[src/rtl/mux_bist_ctrl.sv]
// mux_bist_ctrl: built-in self-test engine for a WIDTH-bit 2:1 select datapath.
// An LFSR produces A/B/sel vectors, which are driven out and held for one cycle.
// The returned Y is then compared against the registered expected value.
// Mismatches are counted, saturating at 255, and the first failing vector index is recorded.
module mux_bist_ctrl #(
    parameter int          WIDTH       = 4,
    parameter int          NUM_VECTORS = 16,
    parameter logic [15:0] LFSR_SEED   = 16'hACE1
) (
    input  logic             clk,
    input  logic             rst_n,
    input  logic             start,
    input  logic [WIDTH-1:0] y_in,
    output logic [WIDTH-1:0] a_out,
    output logic [WIDTH-1:0] b_out,
    output logic             sel_out,
    output logic             busy,
    output logic             done,
    output logic             pass,
    output logic [7:0]       err_count,
    output logic [7:0]       fail_idx
);

    typedef enum logic [1:0] {
        S_IDLE,
        S_DRIVE,
        S_CHECK,
        S_DONE
    } state_t;

    localparam logic [7:0]  LAST_IDX = 8'(NUM_VECTORS - 1);
    localparam logic [15:0] LFSR_TAP = 16'hB400;

    state_t           r_state;
    state_t           w_next_state;
    logic             w_start_run;
    logic [15:0]      r_lfsr;
    logic [15:0]      w_lfsr_next;
    logic [WIDTH-1:0] r_exp;
    logic [7:0]       r_vec_idx;
    logic [WIDTH-1:0] w_lfsr_a;
    logic [WIDTH-1:0] w_lfsr_b;
    logic             w_lfsr_sel;
    logic             w_mismatch;

    assign w_lfsr_a    = r_lfsr[WIDTH-1:0];
    assign w_lfsr_b    = r_lfsr[2*WIDTH-1:WIDTH];
    assign w_lfsr_sel  = r_lfsr[2*WIDTH];
    assign w_lfsr_next = (r_lfsr >> 1) ^ (r_lfsr[0] ? LFSR_TAP : 16'h0000);
    assign w_mismatch  = (y_in != r_exp);

    // State register; reset aborts any run in progress.
    always_ff @(posedge clk or negedge rst_n) begin
        if (!rst_n) begin
            r_state <= S_IDLE;
        end else begin
            r_state <= w_next_state;
        end
    end

    // Next-state logic; start is only honoured in IDLE or DONE, never mid-run.
    always_comb begin
        w_next_state = r_state;
        w_start_run  = 1'b0;
        case (r_state)
            S_IDLE: begin
                if (start) begin
                    w_next_state = S_DRIVE;
                    w_start_run  = 1'b1;
                end
            end
            S_DRIVE: begin
                w_next_state = S_CHECK;
            end
            S_CHECK: begin
                if (r_vec_idx == LAST_IDX) begin
                    w_next_state = S_DONE;
                end else begin
                    w_next_state = S_DRIVE;
                end
            end
            S_DONE: begin
                if (start) begin
                    w_next_state = S_DRIVE;
                    w_start_run  = 1'b1;
                end
            end
            default: begin
                w_next_state = S_IDLE;
            end
        endcase
    end

    // Vector generation, response checking and result registers.
    always_ff @(posedge clk or negedge rst_n) begin
        if (!rst_n) begin
            r_lfsr    <= LFSR_SEED;
            r_exp     <= '0;
            r_vec_idx <= 8'h00;
            a_out     <= '0;
            b_out     <= '0;
            sel_out   <= 1'b0;
            busy      <= 1'b0;
            done      <= 1'b0;
            pass      <= 1'b0;
            err_count <= 8'h00;
            fail_idx  <= 8'hFF;
        end else if (w_start_run) begin
            r_lfsr    <= LFSR_SEED;
            r_vec_idx <= 8'h00;
            busy      <= 1'b1;
            done      <= 1'b0;
            pass      <= 1'b0;
            err_count <= 8'h00;
            fail_idx  <= 8'hFF;
        end else begin
            case (r_state)
                S_DRIVE: begin
                    a_out   <= w_lfsr_a;
                    b_out   <= w_lfsr_b;
                    sel_out <= w_lfsr_sel;
                    r_exp   <= w_lfsr_sel ? w_lfsr_b : w_lfsr_a;
                    r_lfsr  <= w_lfsr_next;
                end
                S_CHECK: begin
                    // y_in has had a full cycle to settle since the stimulus changed.
                    if (w_mismatch) begin
                        if (err_count != 8'hFF) begin
                            err_count <= err_count + 8'h01;
                        end
                        if (fail_idx == 8'hFF) begin
                            fail_idx <= r_vec_idx;
                        end
                    end
                    if (r_vec_idx != LAST_IDX) begin
                        r_vec_idx <= r_vec_idx + 8'h01;
                    end
                end
                S_DONE: begin
                    // err_count is already final here, so pass sees the last vector's result.
                    busy <= 1'b0;
                    done <= 1'b1;
                    pass <= (err_count == 8'h00);
                end
                default: begin
                end
            endcase
        end
    end

endmodule

[config.mk]
export PLATFORM = ihp-sg13g2
export DESIGN_NAME = mux_bist_ctrl
export DESIGN_NICKNAME = d
export VERILOG_FILES = /design/src/rtl/mux_bist_ctrl.sv
export SDC_FILE = /design/constraint.sdc
export NUM_CORES = 1
export LEC_CHECK = 0
export BUFFER_PORTS_ARGS = -buffer_cell sg13g2_buf_4
export CELL_PAD_IN_SITES_DETAIL_PLACEMENT = 1
export CELL_PAD_IN_SITES_GLOBAL_PLACEMENT = 2
export CORE_UTILIZATION = 35
export DETAILED_ROUTE_END_ITERATION = 12
export MAX_ROUTING_LAYER = Metal4
export PLACE_DENSITY_LB_ADDON = 0.3
export SLEW_MARGIN = 40
export SYNTH_ARGS = -nofsm -noshare
export SYNTH_HDL_FRONTEND = slang
export SYNTH_SLANG_ARGS = --single-unit
[constraint.sdc]
create_clock -name clk -period 0.9 [get_ports clk]
set_input_delay 0.135 -clock clk [delete_from_list [all_inputs] [get_ports clk]]
set_output_delay 0.135 -clock clk [all_outputs]
set_load 0.03 [all_outputs]
[ihp-sg13g2_excerpts/config.mk]
# Some lines of ihp-sg13g2/config.mk
# A value set with ?= is a default, which the design's own settings replace.
export DONT_USE_CELLS += \
sg13g2_lgcp_1 \
sg13g2_sighold \
sg13g2_slgcp_1 \
sg13g2_dfrbp_2
export CORE_MARGIN ?= 17.5
export PLACE_DENSITY ?= 0.65
export MIN_ROUTING_LAYER    ?= Metal2
export MAX_ROUTING_LAYER    ?= Metal5
[ihp-sg13g2_excerpts/tech.lef]
# Some lines of ihp-sg13g2/lef/sg13g2_tech.lef
LAYER Metal2
  TYPE ROUTING ;
  DIRECTION VERTICAL ;
  PITCH 0.48 ;
  WIDTH 0.20 ;
END Metal2
LAYER Metal3
  TYPE ROUTING ;
  DIRECTION HORIZONTAL ;
  PITCH 0.42 ;
  WIDTH 0.20 ;
END Metal3
LAYER Metal4
  TYPE ROUTING ;
  DIRECTION VERTICAL ;
  PITCH 0.48 ;
  WIDTH 0.20 ;
END Metal4
LAYER Metal5
  TYPE ROUTING ;
  DIRECTION HORIZONTAL ;
  PITCH 0.42 ;
  WIDTH 0.20 ;
END Metal5
# Some lines of ihp-sg13g2/lef/sg13g2_stdcell.lef
SITE CoreSite
  CLASS CORE ;
  SIZE 0.48 BY 3.78 ;
END CoreSite
[ihp-sg13g2_excerpts/setRC.tcl]
# Some lines of ihp-sg13g2/setRC.tcl
# Resistance in kohm and capacitance in pF, per um of wire. Final timing uses extracted values instead.
set_layer_rc -layer Metal2 -resistance 2.53519E-03 -capacitance 1.69121E-04
set_layer_rc -layer Metal3 -resistance 1.54329E-03 -capacitance 1.82832E-04
set_layer_rc -layer Metal4 -resistance 6.31424E-04 -capacitance 1.66454E-04
set_layer_rc -layer Metal5 -resistance 6.84051E-04 -capacitance 8.57431E-05
set_wire_rc -signal -resistance 2.07259E-03 -capacitance 1.73072E-04
set_wire_rc -clock -resistance 2.48603E-03 -capacitance 1.44812E-04
[ihp-sg13g2_excerpts/cells.lib]
/* An excerpt, not the whole library; the values are those that the flow read. Cells: for some kinds
   of gate, the type with the most instances after synthesis of the first run. It also covers part
   of the worst setup path after layout of the first run. Delay tables are given for some arcs of
   that path. Other cells, attributes and tables are omitted. */
/* ihp-sg13g2/lib/sg13g2_stdcell_typ_1p20V_25C.lib */
library (sg13g2_stdcell_typ_1p20V_25C) {
  delay_model : table_lookup;
  capacitive_load_unit (1,pf);
  leakage_power_unit : "1pW";
  time_unit : "1ns";
  voltage_unit : "1V";
  nom_temperature : 25;
  nom_voltage : 1.2;
  operating_conditions (sg13g2_stdcell_typ_1p20V_25C) {
    process : 1;
    temperature : 25;
    voltage : 1.2;
  }
  lu_table_template (TIMING_DELAY_7x7ds1) {
    variable_1 : input_net_transition;
    variable_2 : total_output_net_capacitance;
  }
  cell (sg13g2_and4_1) {
    area : 14.5152;
    pin (X) {
      direction : "output";
      function : "(A*B*C*D)";
      timing () {
        related_pin : "D";
        timing_sense : positive_unate;
        timing_type : combinational;
        cell_rise (TIMING_DELAY_7x7ds1) {
          index_1 ("0.0186, 0.0966, 0.174, 0.3294, 0.6408, 1.263, 2.5074");
          index_2 ("0.001, 0.0234, 0.039, 0.0648, 0.108, 0.18, 0.3");
          values ( \
            "0.139669, 0.222515, 0.268042, 0.340424, 0.460277, 0.659686, 0.992166", \
            "0.167619, 0.250848, 0.296248, 0.368772, 0.488779, 0.688332, 1.02136", \
            "0.188147, 0.272422, 0.317811, 0.390374, 0.51056, 0.710065, 1.04319", \
            "0.219707, 0.306693, 0.352879, 0.425586, 0.545731, 0.74549, 1.07782", \
            "0.266848, 0.358678, 0.406037, 0.478739, 0.599117, 0.799065, 1.13135", \
            "0.328531, 0.433812, 0.482444, 0.556144, 0.67682, 0.876498, 1.209", \
            "0.406744, 0.535035, 0.590055, 0.667628, 0.790693, 0.991839, 1.32368" \
          );
        }
      }
    }
    pin (A) {
      direction : "input";
      capacitance : 0.00236977;
    }
    pin (B) {
      direction : "input";
      capacitance : 0.00249579;
    }
    pin (C) {
      direction : "input";
      capacitance : 0.00249119;
    }
    pin (D) {
      direction : "input";
      capacitance : 0.00249915;
    }
  }
  cell (sg13g2_dfrbpq_1) {
    area : 48.9888;
    cell_leakage_power : 510.516;
    pin (Q) {
      direction : "output";
      function : "IQ";
    }
    pin (CLK) {
      direction : "input";
      capacitance : 0.00276968;
    }
    pin (D) {
      direction : "input";
      capacitance : 0.00141962;
    }
    pin (RESET_B) {
      direction : "input";
      capacitance : 0.00508666;
    }
    ff (IQ,IQN) {
      clear : "RESET_B'";
      clocked_on : "CLK";
      next_state : "D";
    }
  }
  cell (sg13g2_nand2_1) {
    area : 7.2576;
    cell_leakage_power : 81.2456;
    pin (Y) {
      direction : "output";
      function : "!(A*B)";
    }
    pin (A) {
      direction : "input";
      capacitance : 0.00288593;
    }
    pin (B) {
      direction : "input";
      capacitance : 0.00297812;
    }
  }
  cell (sg13g2_nor4_2) {
    area : 21.7728;
    pin (Y) {
      direction : "output";
      function : "!(A+B+C+D)";
      timing () {
        related_pin : "D";
        timing_sense : negative_unate;
        timing_type : combinational;
        cell_rise (TIMING_DELAY_7x7ds1) {
          index_1 ("0.0186, 0.0966, 0.174, 0.3294, 0.6408, 1.263, 2.5074");
          index_2 ("0.001, 0.0468, 0.078, 0.1296, 0.216, 0.36, 0.6");
          values ( \
            "0.0622659, 0.339914, 0.524625, 0.829638, 1.33947, 2.18925, 3.60652", \
            "0.0865372, 0.365531, 0.550956, 0.856861, 1.36738, 2.21835, 3.6346", \
            "0.10441, 0.392836, 0.578081, 0.88404, 1.39485, 2.24543, 3.66182", \
            "0.129409, 0.45039, 0.636735, 0.941819, 1.453, 2.30386, 3.72115", \
            "0.166101, 0.55329, 0.753328, 1.06395, 1.57442, 2.42375, 3.84058", \
            "0.220015, 0.705173, 0.942359, 1.28658, 1.81679, 2.66525, 4.07752", \
            "0.301002, 0.919793, 1.21571, 1.63282, 2.23821, 3.14494, 4.57077" \
          );
        }
      }
    }
    pin (A) {
      direction : "input";
      capacitance : 0.00575888;
    }
    pin (B) {
      direction : "input";
      capacitance : 0.00571716;
    }
    pin (C) {
      direction : "input";
      capacitance : 0.00567206;
    }
    pin (D) {
      direction : "input";
      capacitance : 0.00553397;
    }
  }
  cell (sg13g2_o21ai_1) {
    area : 9.072;
    cell_leakage_power : 126.64;
    pin (Y) {
      direction : "output";
      function : "!((A1+A2)*B1)";
    }
    pin (A1) {
      direction : "input";
      capacitance : 0.00337155;
    }
    pin (A2) {
      direction : "input";
      capacitance : 0.0033406;
    }
    pin (B1) {
      direction : "input";
      capacitance : 0.00320963;
    }
  }
}
Word level (Yosys, flattened, before mapping)
Index checks and enable logic that the tools add are counted.

Register bits after elaboration: 58. Bits of input ports: 7. Logic and storage cells: 65. Output and inout bits: 28.

Eq/ne operators: 9. Add/sub/neg operators: 2. Reduce and logical (&&, ||, !) cells: 14. Multiplexer cells: 26. Bitwise logic cells: 2.

Operator list (count): 2-to-1 mux 8 bit (11); 2-to-1 mux 16 bit (3); adder 8 x 1 -> 8 bit, second input constant (2); XOR 15 x 16 -> 16 bit (1); nonzero test 2 bit (7); equality test 8 x 4 -> 1 bit, second input constant (1); equality test 8 bit, second input constant (1); logical NOT 8 bit (1); 2-to-1 mux 1 bit (8); != test 8 x 4 -> 1 bit, second input constant (1); != test 8 bit, second input constant (1); one-hot mux 2 bit (3 select lines) (1); AND reduction 3 bit (2); equality test 2 bit, second input constant (2); 2-to-1 mux 2 bit (2); 2-to-1 mux 4 bit (1); != test 4 bit (1); AND reduction 2 bit (2); equality test 2 x 1 -> 1 bit, second input constant (1); logical NOT 2 bit (1); != test 2 x 1 -> 1 bit, second input constant (1); OR reduction 2 bit (1); NOT 1 bit (1).

Depth between registers and ports, before layout
Gate-level depths: netlist of the first run.

Depth after elaboration: 5. Mapped depth: 7. Gate-level depth less buffers: 4.

Worst setup path before layout of the first run
No wires, ideal clock.

Path kind: register to register. From: register err_count[6]. To: register err_count[2]. Cell stages (with the launch flop): 5. Period minus slack after synthesis: 0.964 ns. Arrival time: 0.826 ns. Required time: 0.762 ns. Path buffers: 0. Setup slack: -0.064 ns. Cells stage by stage: dfrbpq_1 and4_1 nand2_1 and3_1 a221oi_1.

Cells in the longest elaborated chain, start to end: 3.

RTL lines: start: declaration (line 20) `output logic [7:0] err_count,`; start signal: assignment (line 129) `err_count <= err_count + 8'h01;`; != test 8 bit (line 128) `if (err_count != 8'hFF) begin`; nonzero test 2 bit (no source line); AND reduction 3 bit (no source line).

No other way between the ends. A chain may end at the register's enable or synchronous reset.

Worst setup path after layout of the first run
From: register r_state[0]. To: register err_count[6].

Cells in the longest elaborated chain, start to end: 5. Elaborated cells on any way between the ends: 10. Those cells by class: 2 x eq/ne; 2 x mux; 6 x reduce/logical.

RTL lines: start: declaration (line 34) `state_t r_state;`; start signal: assignment (line 57) `r_state <= w_next_state;`; equality test 2 bit or logical NOT 2 bit (tied branches) (line 65) `case (r_state)`; OR reduction 2 bit (no source line); 2-to-1 mux 1 bit; nonzero test 2 bit (no source line); AND reduction 3 bit (no source line).

Several ways; a longest one is shown, not always the timed one.

The excerpt's cells in the synthesized netlist of the first run
Instances and area: dfrbpq_1 (count 58, area 2841.4 um^2); nand2_1 (count 43, area 312.1 um^2); o21ai_1 (count 39, area 353.8 um^2); and4_1 (count 3, area 43.5 um^2); nor4_2 (count 2, area 43.5 um^2); other types (26) (count 134, area 1346.2 um^2); total (count 279, area 4940.5 um^2).

Slew, load and delay along the final worst setup path of the first run
Extracted parasitics: loads include the wires, and delays are computed at the effective capacitance, not at the whole load.

Path kind: register to register. Launch clock arrival: 0.3309 ns.

Arc by arc: dfrbpq_2 (pins CLK to Q, edges rise to fall, input wire delay 0.0000 ns, input slew 0.0334 ns, load 0.0228 pF, cell delay 0.2036 ns); nand2b_2 (pins A_N to Y, edges fall to fall, input wire delay 0.0001 ns, input slew 0.0475 ns, load 0.0257 pF, cell delay 0.1542 ns); buf_2 (pins A to X, edges fall to fall, input wire delay 0.0004 ns, input slew 0.0879 ns, load 0.0205 pF, cell delay 0.1198 ns); nor4_2 (pins D to Y, edges fall to rise, input wire delay 0.0002 ns, input slew 0.0446 ns, load 0.0140 pF, cell delay 0.1489 ns); and4_1 (pins D to X, edges rise to rise, input wire delay 0.0003 ns, input slew 0.1750 ns, load 0.0075 pF, cell delay 0.2128 ns); nor3_2 (pins C to Y, edges rise to fall, input wire delay 0.0001 ns, input slew 0.0552 ns, load 0.0020 pF, cell delay 0.0333 ns).

Arrival time: 1.2046 ns. Required time: 1.1154 ns. Setup slack: -0.0891 ns.

==> results of run 1 <==
cells in the final DEF, fill, tap and decap left out, types with 2 or more instances in the layout:
cell type | Yosys | routed
sg13g2_nand3_1 | 9 | 9
sg13g2_and4_1 | 3 | 3
sg13g2_mux2_1 | 6 | 6
sg13g2_a21oi_2 | 0 | 2
sg13g2_or4_1 | 2 | 2
sg13g2_dfrbpq_2 | 0 | 15
sg13g2_nand4_1 | 6 | 6
sg13g2_buf_8 | 2 | 49
sg13g2_inv_4 | 0 | 2
sg13g2_nor2_1 | 16 | 14
sg13g2_o21ai_1 | 39 | 39
sg13g2_buf_4 | 2 | 27
sg13g2_nand2_1 | 43 | 42
sg13g2_nor2_2 | 0 | 2
sg13g2_xnor2_1 | 9 | 9
sg13g2_and2_1 | 5 | 5
sg13g2_inv_2 | 0 | 7
sg13g2_inv_1 | 25 | 22
sg13g2_a22oi_1 | 2 | 2
sg13g2_and3_1 | 5 | 4
sg13g2_a21oi_1 | 10 | 8
sg13g2_nor4_1 | 5 | 3
sg13g2_nor4_2 | 2 | 4
sg13g2_buf_2 | 8 | 30
sg13g2_buf_1 | 3 | 49
sg13g2_nand2b_2 | 1 | 2
sg13g2_dfrbpq_1 | 58 | 43
sg13g2_nor3_2 | 2 | 5
sg13g2_xor2_1 | 2 | 2
sg13g2_a21o_1 | 4 | 4
sg13g2_a221oi_1 | 2 | 2
layout make-up:
cell class	instances	area (um2)	area share [%]
inverter	25	160	2.23
timing repair buffer	130	1760	24.7
sequential	58	2870	40.1
clock inverter	6	32.7	0.457
multi-input combinational	181	1860	26.1
clock buffer	26	457	6.40
final timing paths:
kind / start / endpoint / slack [ns] / depth (start not counted)
setup / recovery: r_state[0] / err_count[6] / -0.09 / 5
hold / removal: rst_n / fail_idx[3] / 0.03 / 1
setup reg to reg: r_state[0] / err_count[6] / -0.09 / 5
hold reg to reg: r_lfsr[15] / r_lfsr[14] / 0.28 / 1
max in group asynchronous: rst_n / done / 0.57 / 3
min in group clk: start / r_state[0] / 0.04 / 3
per-layer routing:
metal   wire length, um  vias up
Metal1                -     1279
Metal5                0        -
Metal4              196        0
Metal3             4220       32
Metal2             5590     1082
registers in the layout, indices dropped and copies added (netlist names):
| register | flops |
|---|---|
| pass | 1 |
| r_exp | 4 |
| b_out | 4 |
| r_lfsr | 16 |
| r_state | 2 |
| sel_out | 1 |
| r_vec_idx | 8 |
| done | 1 |
| busy | 1 |
| err_count | 8 |
| a_out | 4 |
| fail_idx | 8 |
report_power, final:
group	internal [W]	total (W)	switching, W
registers	0.00510	0.00559	0.000493
logic	0.00227	0.00419	0.00193
clock network	0.00147	0.00228	0.000812
worst max-delay path: stages (launching register included):
cell             delay (ns)
sg13g2_dfrbpq_2        0.20
sg13g2_nand2b_2        0.15
sg13g2_buf_2           0.12
sg13g2_nor4_2          0.15
sg13g2_and4_1          0.21
sg13g2_nor3_2          0.03
through the flow:
| step | hold WS (ns) | instance area, um2 | instances | utilization, % |
|---|---|---|---|---|
| final | 0.0317 | 7150 | 426 | 51.6 |
| after detailed placement | 0.270 | 5980 | 375 | 43.2 |
| after CTS | 0.0153 | 6710 | 417 | 48.5 |
| after global routing | 0.00116 | 7150 | 426 | 51.6 |
| after floorplan | 0.232 | 4950 | 279 | - |
| after global placement | 0.264 | 5980 | 375 | 43.2 |
cell families (layout without fill, tap and decap cells):
logic type / count (synthesis) / count (layout)
AOI/OAI and AO/OA: 57 / 57
DFF: 58 / 58
and+or+nand+nor: 107 / 107
xor gates and xnor gates: 11 / 11
buffers and inverters: 40 / 187
muxes: 6 / 6
repair_timing:
item,in CTS,in global routing
gates resized for setup,27,65
pin swaps,14,13
setup buffers,10,11
hold buffers,0,0
setup endpoints to repair,49,58
==> results, run 1 <==
- At the end of the flow, the number of nets in the layout was 420.
- The post-synthesis area per instance is 17.7 um2.
- The congestion estimate from routability-driven global placement came to 0.574.
- The complex-gate fraction of the synthesized area is 11.1%.
- For this configuration, the core starts out at a cell density of between 30% and 40%.
- In the synthesized netlist, the cells that appear most often are sg13g2_dfrbpq_1 (58), sg13g2_nand2_1 (43), sg13g2_o21ai_1 (39).
- Timing would allow up to 1010 MHz.
- When the netlist entered floorplanning its net count stood at 286.
- The wire length of the first global-routing pass is ~16,000 um.
- The insertion delay to the later sink of the worst-skew pair is roughly 0.33 ns.
- The die boundary width is 154 um.
- Yosys attributes the largest share of cell area to sg13g2_dfrbpq_1 (58%), sg13g2_o21ai_1 (7.2%), sg13g2_nand2_1 (6.3%).
- The top flip-flop cell by instance count after synthesis is sg13g2_dfrbpq_1.
- The tool flagged a number of max-cap violations equal to 0.
- Entering global routing, the biggest net connects 17 pins.
- The synthesized netlist devotes ~3.2% of its cell area to XOR and XNOR gates.
- The number of filler cells placed in the layout is 911.
- The via count of the first global-routing pass was around 2,600.
- In the finished design, the share of the clock period the worst path needs comes to 110%.
- The final route contains 2,393 vias.
- By area, the combinational part of the netlist is dominated by simple AND/OR/NAND/NOR gates.
- The count of distinct cell types in the synthesized netlist is 31.
- The floorplan step defined a die boundary enclosing 23,700 um2.
- The clock skew after layout is 0.00441 ns.
- Global routing consumed, on the Metal2 layer, 16.0% of the routing resources.
- The checks that failed: fanout limit, setup timing.
- 0 antenna diodes ended up in the layout.
- The HPWL after detailed placement is 7060 um.
- The critical path start-end classification is reg -> reg.
- Data on the critical path is required at its endpoint by 1.12 ns.
- The leakage power of the design is around 440 nW.
- The initial detailed-routing violation count is 79.
- Tap insertion was completed with 0 tapcells.
- For this design the top-level I/O count stands at 35.
- The fraction of the yosys area taken by sequential cells is 57.5%.
- The Metal3 track demand over resource is under 10%.
- Power spread over the standard cell area amounts to 1690 nW/um2.
- Prior to clock tree synthesis, the placed netlist has a worst setup slack of -0.142 ns.
- Wires add up to roughly 10000 um.
- The fraction of final layout cells with drive strength greater than 1 is 34.7%.
- The tightest min-delay check is of the in -> async type.
- The buffer levels on the longest clock path is 2.
- After clock tree synthesis, the clock-pin slew on the worst setup and hold paths is 0.03 ns.
- The master cell of the clock root buffer is sg13g2_buf_4.
- The flow ran to the end, but the final reports show violations.
- For this run, the number of Yosys warnings is 1.
- The first detailed-routing pass took 4 iterations.
- The fraction of synthesized cell area taken by the top area cell type is ~58%.
- In this run the standard cell core region covers ~14,000 um2.
- In the routed layout, each cell is associated on average with a via count of 5.62.
- Measured against the total synthesized area, the mux share comes to 2.20%.
- Compared with the post-synthesis result, the final layout area differs by 44.6%.
- Global routing consumed, over all layers together, 8.42% of the routing resources.
- For this design, the sink count on the clock tree is 58.
- The CTS tree is built.
- The routed design could run at a clock period as short as 0.989 ns.
- The number of hold violations in the final report is 0.
- The total power of the final layout is 0.0121 W.
- The setup total negative slack is -1.08 ns.
- The global routing stage identified its most utilized layer as Metal2.
- The number of slew-limit violations in the final report is 0.
- STA classifies the critical path startpoint as a flop.
- The final-report setup violation count is 23.
- The die is approximately 150 um tall.
- The max-fanout violation count is 1.
- The cell area that synthesis handed to floorplanning was 4940 um2.
- Headroom to the max-slew limit came out at 92.2%.
- Setup slack on the critical path of the routed design comes to -0.0891 ns.
- The simple-gate area share of the yosys netlist is between 10% and 20%.
- The critical path data arrival time is 1.20 ns.
- Input and output buffers added on the ports amount to 34.
- The highest fanout seen on the critical path is 4.
- The most numerous cell in the Yosys netlist is sg13g2_dfrbpq_1.
- The number of H-tree levels is 4.
- After detailed routing, the average wire length per cell comes to about 23 um.
- The post-route DRC violation count is 0.
- The total overflow left after global routing is 0.
- Synthesis handed over a netlist of 279 instances.
- Setup repair after global routing could not meet its margin everywhere.
- STA classifies the critical path endpoint as a flop.
- The residual antenna-violating net count after detailed routing is 0.
- The total number of placement rows is 31.
- The transition time at the pin with the least slew margin is 0.195 ns.
- The cell taking the most area after synthesis is sg13g2_dfrbpq_1.
- The Metal4 track utilization from global routing is 0%.
- IR analysis of the VDD net gives a maximum drop of 0.0195 V.
- After synthesis the netlist holds a flip-flop and latch count of 58.
- The initial antenna violation count is 0.
- The number of buffers created by CTS is 17.
Note: power is estimated with default switching activity, not from simulation.
==> run 2, diff against run 1 <==
--- a/config.mk
+++ b/config.mk
@@ -11,7 +11,7 @@
 export CORE_UTILIZATION = 35
 export DETAILED_ROUTE_END_ITERATION = 12
 export MAX_ROUTING_LAYER = Metal4
-export PLACE_DENSITY_LB_ADDON = 0.3
+export PLACE_DENSITY_LB_ADDON = 0.1
 export SLEW_MARGIN = 40
 export SYNTH_ARGS = -nofsm -noshare
 export SYNTH_HDL_FRONTEND = slang
==> run 2 against run 1 <==
The flow still finishes with violations (fanout limit, setup timing). Largest cell class unchanged. Count of clock-buffer cells in the layout unchanged. Largest power group unchanged. Setup slack worse by 0.0046 ns. Global-route usage up 0.15 points. Die area unchanged. Maximum frequency down 0.46%. Critical path depth up 2. Critical path type unchanged. Clock skew up 0.00098 ns. Final area up 5.0%. Via count down 0.84%. Flip-flop and latch count unchanged. Core utilization up 2.6 points. Routed wire length up 5.5%.
==> results, run 2 (synthesis results as in run 1) <==
- The flow ran to the end, but the final reports show violations.
- The checks that failed: fanout limit, setup timing.
- The total of buffers placed on input and output ports is 34 (unchanged).
- The total power of the final layout came to 0.0127 W (+5.5%).
- The share of power burned in the clock network is 18.2% (-0.7 points).
- The leakage power of the design is 425 nW (-2.9%).
- The critical path start-end classification is reg -> reg.
- The setup total negative slack was -1.83 ns (-0.750 ns).
- The number of flip-flops in the largest register is 16 (unchanged).
- The via count of the first global-routing pass is 2,561 (+0.43%).
- The number of buffers created by CTS is 17 (unchanged).
- The transition time at the pin with the least slew margin was 0.219 ns (+0.0240 ns).
- The cell family contributing the most delay on the critical path is buffers and inverters.
- The placeable core region came to 13,800 um2 (unchanged).
- The average wire per cell in the routed design is 24.6 um (+5.0%).
- The time the final worst path needs with I/O delays and setup is 0.994 ns (+0.00459 ns).
- The number of clock sinks is 58 (unchanged).
- The wire length of the first global-routing pass is 16,300 um (+1.7%).
- The HPWL after detailed placement was 7350 um (+4.1%).
- The total number of vias is 2,373 (-0.84%).
- The final-report setup violation count is 37 (+61%).
- The number of filler cells placed in the layout came to 897 (-1.5%).
- STA classifies the critical path endpoint as a flop.
- The highest fanout seen on the critical path was 4 (unchanged).
- The overall die area was 23,700 um2 (unchanged).
- The CTS tree is built.
- The number of max-cap violations is 0 (unchanged).
- Among all stages on the critical path, the largest delay is contributed by sg13g2_dfrbpq_2.
- The number of iterations in the first detailed-routing pass is 4 (unchanged).
- The count of antenna diodes in the layout is 0 (unchanged).
- The buffering stage count on the worst path with inverters included is 3 (+2).
- The most numerous cell on the critical path is sg13g2_buf_2.
- The part of the power in combinational logic is 37.7% (+2.9 points).
- The master cell of the clock root buffer is sg13g2_buf_4.
- The post-layout worst setup margin is -0.0937 ns (-0.00459 ns).
- The via count normalized by instance count was 5.54 (-1.3%).
- The number of placed instances, taps included was 373 (-0.53%).
- The layout net count was 422 (+0.48%).
- Setup repair after global routing could not meet its margin everywhere.
- The number of hold violations in the final report is 0 (unchanged).
- The I/O pin total was 35 (unchanged).
- The required time of the critical path was 1.10 ns (-0.02 ns).
- The signal on the critical path passes through buf_2 > buf_8 > or2_1 > a21oi_2 > buf_2 > nand2_2 > o21ai_1.
- The die boundary width is 154 um (unchanged).
- The insertion delay to the later sink of the worst-skew pair was 0.33 ns (about the same).
- The cell-internal power was 0.00929 W (+5.2%).
- The post-route DRC violation count is 0 (unchanged).
- The pin count of the biggest net entering global routing is 17 (unchanged).
- The quantity of hold-fixing buffers added after cts is 0 (unchanged).
- The portion of total power attributed to sequential cells is 44.1% (-2.2 points).
- The top cell types in the final layout, fill and taps aside, are sg13g2_buf_8 (55), sg13g2_buf_1 (47), sg13g2_dfrbpq_1 (40).
- The routability congestion estimate came to 0.573 (-0.24%).
- The post-detailed-routing wire length was 10,500 um (+5.5%).
- The max-fanout violation count is 1 (unchanged).
- The number of non-filler instances in the completed layout is 428 (+0.47%).
- The number of slew-limit violations in the final report is 0 (unchanged).
- The clock skew after layout was 0.00540 ns (+0.000983 ns).
- The post-place setup slack is -0.136 ns (+0.00611 ns).
- The overflow left after global routing was 0 (unchanged).
- The worst max-slew margin expressed relative to the limit is 91.3% (-0.96 points).
- The total number of placement rows is 31 (unchanged).
- The path class of the tightest hold or removal check is in -> async.
- Leaving out fill and tap cells, the most frequent cell in the layout is sg13g2_buf_8.
- The clock-pin slew reported for the worst setup and hold paths after clock tree synthesis is 0.03 ns (about the same).
- The total net switching power is 0.00344 W (+6.5%).
- The initial antenna violation count was 0 (unchanged).
- The maximum frequency from static timing analysis is 1010 MHz (-0.46%).
- The critical path's largest stage delay came to 0.20 ns (about the same).
- The fraction of final layout cells with drive strength greater than 1 is 41.6% (+6.8 points).
- The critical path data arrival time is 1.19 ns (about the same).
- The initial detailed-routing violation count is 115 (+46%).
- The residual antenna-violating net count after detailed routing is 0 (unchanged).
- The tap cell count is 0 (unchanged).
- The combined global-route utilization of all metal layers came to 8.57% (+0.15 points).
- The peak supply drop came to 0.0255 V (+31%).
- The buffer levels on the longest clock path is 2 (unchanged).
- More flip-flops sit in one register than any other, and that register is r_lfsr.
- The number of H-tree levels is 4 (unchanged).
- The die height is 154 um (unchanged).
- The switching part of the total power is 27.0% (+0.26 points).
- The type of element launching the critical path is a flop.
- The effective utilization at floorplan is 35.7% (unchanged).
- The part of the cycle the worst path needs is 110% (+0.51 points).
- The power density normalized to cell area came to 1700 nW/um2 (+0.56%).
- The area overhead of the layout relative to synthesis is 51.8%.
## run 2: repair_timing
action / CTS / global route
hold endpoints to repair: 0 / 0
cloned: 0 / 0
pin swaps: 11 / 36
setup buffers: 5 / 18
gates resized for setup: 32 / 116
setup endpoints to repair: 59 / 72
## run 2: power groups by stage
stage,registers (W),logic [W],clock network (W)
global placement,0.00556,0.00328,0
finish,0.00561,0.00480,0.00231
floorplan,0.00583,0.00159,0
global route,0.00571,0.00521,0.00250
detailed placement,0.00558,0.00333,0
CTS,0.00556,0.00371,0.00236
## run 2: path summary, 6_finish.rpt
| kind | start | endpoint | slack, ns | cells past startpoint |
|---|---|---|---|---|
| setup / recovery | r_state[0] | r_lfsr[0] | -0.09 | 7 |
| hold / removal | rst_n | r_vec_idx[5] | 0.03 | 1 |
| setup reg to reg | r_state[0] | r_lfsr[0] | -0.09 | 7 |
| hold reg to reg | b_out[0] | b_out[0] | 0.28 | 2 |
| max in group asynchronous | rst_n | r_exp[3] | 0.57 | 3 |
| min in group clk | start | r_state[1] | 0.06 | 3 |
## run 2: cell type report
| type | count | area [um2] | share of cell area [%] |
|---|---|---|---|
| Clock inverter | 6 | 32.7 | 0.436 |
| Sequential cell | 58 | 2870 | 38.3 |
| Timing Repair Buffer | 132 | 2020 | 27.0 |
| Clock buffer | 26 | 457 | 6.10 |
| Multi-Input combinational cell | 181 | 1950 | 26.1 |
| Inverter | 25 | 158 | 2.11 |
## run 2: worst register-to-register path, delay by kind of cell (launching register included)
kind                   cells  stage delay, ns
AOI/OAI and AO/OA          2            0.22
DFF                        1            0.20
and+or+nand+nor            2            0.16
buffers and inverters      3            0.28
## run 2: routing by layer
metal | up-vias | share of wire [%] | wire length (um) | global-route usage, %
Metal5 | - | 0 | 0 | -
Metal4 | 0 | 0.60 | 63 | 0
Metal3 | 16 | 42 | 4420 | 9.83
Metal2 | 1073 | 57 | 6060 | 15.5
Metal1 | 1284 | - | - | -
## run 2: stage by stage
stage	hold slack [ns]	util, %	cell area [um2]
floorplan	0.232	-	4950
global placement	0.261	42.9	5940
detailed placement	0.279	42.9	5940
CTS	0.0275	48.0	6650
global route	0.0112	54.2	7500
finish	0.0349	54.2	7500
==> run 3, diff against run 2 <==
--- a/config.mk
+++ b/config.mk
@@ -12,6 +12,7 @@
 export DETAILED_ROUTE_END_ITERATION = 12
 export MAX_ROUTING_LAYER = Metal4
 export PLACE_DENSITY_LB_ADDON = 0.1
+export RECOVER_POWER = 25
 export SLEW_MARGIN = 40
 export SYNTH_ARGS = -nofsm -noshare
 export SYNTH_HDL_FRONTEND = slang
==> run 3 against run 2 <==
The flow still finishes with violations (fanout limit, setup timing). Non-clock buffer count unchanged. Register-to-register slack about the same. Hold slack improved by 0.028 ns. Clock power about the same. Critical path type unchanged. Die area unchanged. Sequential power about the same. Largest power group unchanged. Routed wire length increased by 0.13%. Final area decreased by 0.53%. Highest routed layer unchanged. Critical path depth unchanged. Global-route usage unchanged.
==> results, run 3 (synthesis results as in run 1) <==
- The run finished, with violations left.
- The final reports fail on fanout limit, setup timing.
- The number of non-filler instances in the completed layout is 428 (unchanged).
- The transition time at the pin with the least slew margin was 0.232 ns (+0.0135 ns).
- The layout net count is 422 (unchanged).
- The endpoint type of the worst setup path is a flop.
- The clock-pin slew reported for the worst setup and hold paths after clock tree synthesis came to 0.03 ns (about the same).
- The fraction of final layout cells with drive strength greater than 1 came to 40.9% (-0.70 points).
- The peak supply drop is 0.0255 V (-0.12%).
- The Metal4 wire length came to 67 um (+6.3%).
- The initial detailed-routing violation count was 106 (-7.8%).
- The total number of placement rows is 31 (unchanged).
- The worst hold path was traced through 3 stages.
- The total number of vias came to 2,382 (+0.38%).
- The insertion delay to the later sink of the worst-skew pair is 0.33 ns (about the same).
- The number of clock sinks is 58 (unchanged).
- The part of the cycle the worst path needs came to 110% (about the same).
- Leaving out fill and tap cells, the most frequent cells in the layout are sg13g2_buf_8 (53), sg13g2_buf_1 (50), sg13g2_dfrbpq_1 (40).
- CTS placed an instance of sg13g2_buf_4 at the clock tree root.
- The routability congestion estimate is 0.573 (unchanged).
- The I/O pin total is 35 (unchanged).
- The post-detailed-routing wire length came to 10,600 um (+0.13%).
- TritonCTS built the clock tree.
- The total of buffers placed on input and output ports is 34 (unchanged).
- The max-fanout violation count came to 1 (unchanged).
- The pin count of the biggest net entering global routing is 17 (unchanged).
- The critical path start-end classification is reg -> reg.
- The average wire per cell in the routed design is 24.7 um (+0.13%).
- The combined global-route utilization of all metal layers is 8.57% (unchanged).
- The Metal3 routed wirelength was 4420 um (about the same).
- The wire length on Metal2 is 6070 um (+0.21%).
- The number of H-tree levels is 4 (unchanged).
- The number of buffers created by CTS is 17 (unchanged).
- The die boundary width came to 154 um (unchanged).
- The placeable core region was 13,800 um2 (unchanged).
- The depth of the most critical reg-to-reg path is 7 (unchanged).
- The buffer levels on the longest clock path is 2 (unchanged).
- The number of slew-limit violations in the final report is 0 (unchanged).
- The wire length of the first global-routing pass is 16,300 um (unchanged).
- Setup repair after global routing could not meet its margin everywhere.
- The clock skew after layout was 0.00552 ns (+0.000126 ns).
- The overflow left after global routing is 0 (unchanged).
- The leakage power of the design is 427 nW (+0.42%).
- The final-report setup violation count came to 37 (unchanged).
- The count of antenna diodes in the layout is 0 (unchanged).
- The initial antenna violation count came to 0 (unchanged).
- The effective utilization at floorplan is 35.7% (unchanged).
- The number of iterations in the first detailed-routing pass is 4 (unchanged).
- The via count normalized by instance count is 5.57 (+0.38%).
- The number of placed instances, taps included is 373 (unchanged).
- The overall die area came to 23,700 um2 (unchanged).
- The highest fanout seen on the critical path is 4 (unchanged).
- The maximum frequency from static timing analysis came to 1010 MHz (about the same).
- r_lfsr holds more flip-flops than any other register.
- The required time of the critical path is 1.10 ns (about the same).
- The worst register-to-register path begins at r_state[0].
- The post-route DRC violation count is 0 (unchanged).
- The residual antenna-violating net count after detailed routing is 0 (unchanged).
- The type of element launching the critical path is a flop.
- The power density normalized to cell area is 1710 nW/um2 (+0.48%).
- The post-layout worst setup margin came to -0.0932 ns (+0.000534 ns).
- The quantity of hold-fixing buffers added after cts came to 0 (unchanged).
- The time the final worst path needs with I/O delays and setup is 0.993 ns (-0.000534 ns).
- The HPWL after detailed placement came to 7350 um (unchanged).
- The combined area of the multi-input logic cells was 1950 um2 (unchanged).
- The critical path starts at r_state[0].
- The tap cell count came to 0 (unchanged).
- The number of hold violations in the final report is 0 (unchanged).
- The die height is 154 um (unchanged).
- The via count of the first global-routing pass is 2,561 (unchanged).
- The worst max-slew margin expressed relative to the limit came to 90.7% (-0.54 points).
- The area growth from synthesis to layout is 51.0%.
- The number of flip-flops in the largest register is 16 (unchanged).
- The number of max-cap violations was 0 (unchanged).
- The most frequent standard cell in the layout excluding fill and tap cells is sg13g2_buf_8.
- The startpoint of the most critical hold path is start.
- The number of filler cells placed in the layout is 898 (+0.11%).
- The critical path data arrival time is 1.19 ns (about the same).
- The total area of sequential cells is 2870 um2 (unchanged).
- The post-place setup slack is -0.136 ns (unchanged).
- The worst hold path belongs to the class in -> reg.
-- run 3: changes by cell type in the layout (fill, tap and decap cells not counted) --
cell,change
sg13g2_buf_4,-1
sg13g2_buf_1,+3
sg13g2_buf_8,-2
-- run 3: worst paths after layout --
| kind | to | slack [ns] |
|---|---|---|
| min | r_state[1] | 0.06 |
| max | r_lfsr[0] | -0.09 |
| max in group asynchronous | r_lfsr[0] | 0.29 |
| min reg2reg | b_out[0] | 0.28 |
| min in group asynchronous | r_vec_idx[5] | 0.16 |
| max reg2reg | r_lfsr[0] | -0.09 |
-- run 3: final cells by class --
class / count / share of cell area (%)
multi-input cells: 181 / 26.2
inverters: 25 / 2.12
repair buffers: 132 / 26.6
clock buffers: 26 / 6.13
clock inverters: 6 / 0.438
flip-flops and latches: 58 / 38.5
-- run 3: through the flow --
stage	util, %	TNS [ns]	total power [W]	area, um2	hold slack [ns]
5_1_grt	53.9	-4.60	0.0134	7460	0.0581
2_1_floorplan	-	-0.00368	0.00741	4950	0.232
6_report	53.9	-1.86	0.0127	7460	0.0630
3_3_place_gp	42.9	-2.82	0.00884	5940	0.261
4_1_cts	48.0	-1.19	0.0116	6650	0.0275
3_5_place_dp	42.9	-3.62	0.00891	5940	0.279
-- run 3: where the power goes --
part / internal, W / switching, W
Sequential: 0.00510 / 0.000510
Clock: 0.00147 / 0.000845
Combinational: 0.00270 / 0.00209
Total: 0.00928 / 0.00344
-- run 3: what timing repair did --
action / 4_1_cts / 5_1_grt
hold endpoints to repair: 0 / 0
setup endpoints to repair: 59 / 72
resized for setup: 32 / 116
setup buffers: 5 / 18
pin swaps: 11 / 36
-- run 3: worst max-delay path, stage by stage (launching register included) --
cell and delay (ns):
sg13g2_dfrbpq_2 0.20, sg13g2_buf_2 0.08, sg13g2_buf_8 0.07, sg13g2_or2_1 0.10
sg13g2_a21oi_2 0.17, sg13g2_buf_2 0.13, sg13g2_nand2_2 0.06, sg13g2_o21ai_1 0.05
-- run 3: per-layer routing --
layer	part of all wire [%]	GRT usage, %
Metal2	58	15.5
Metal3	42	9.83
Metal4	0.63	0
Metal5	0	-
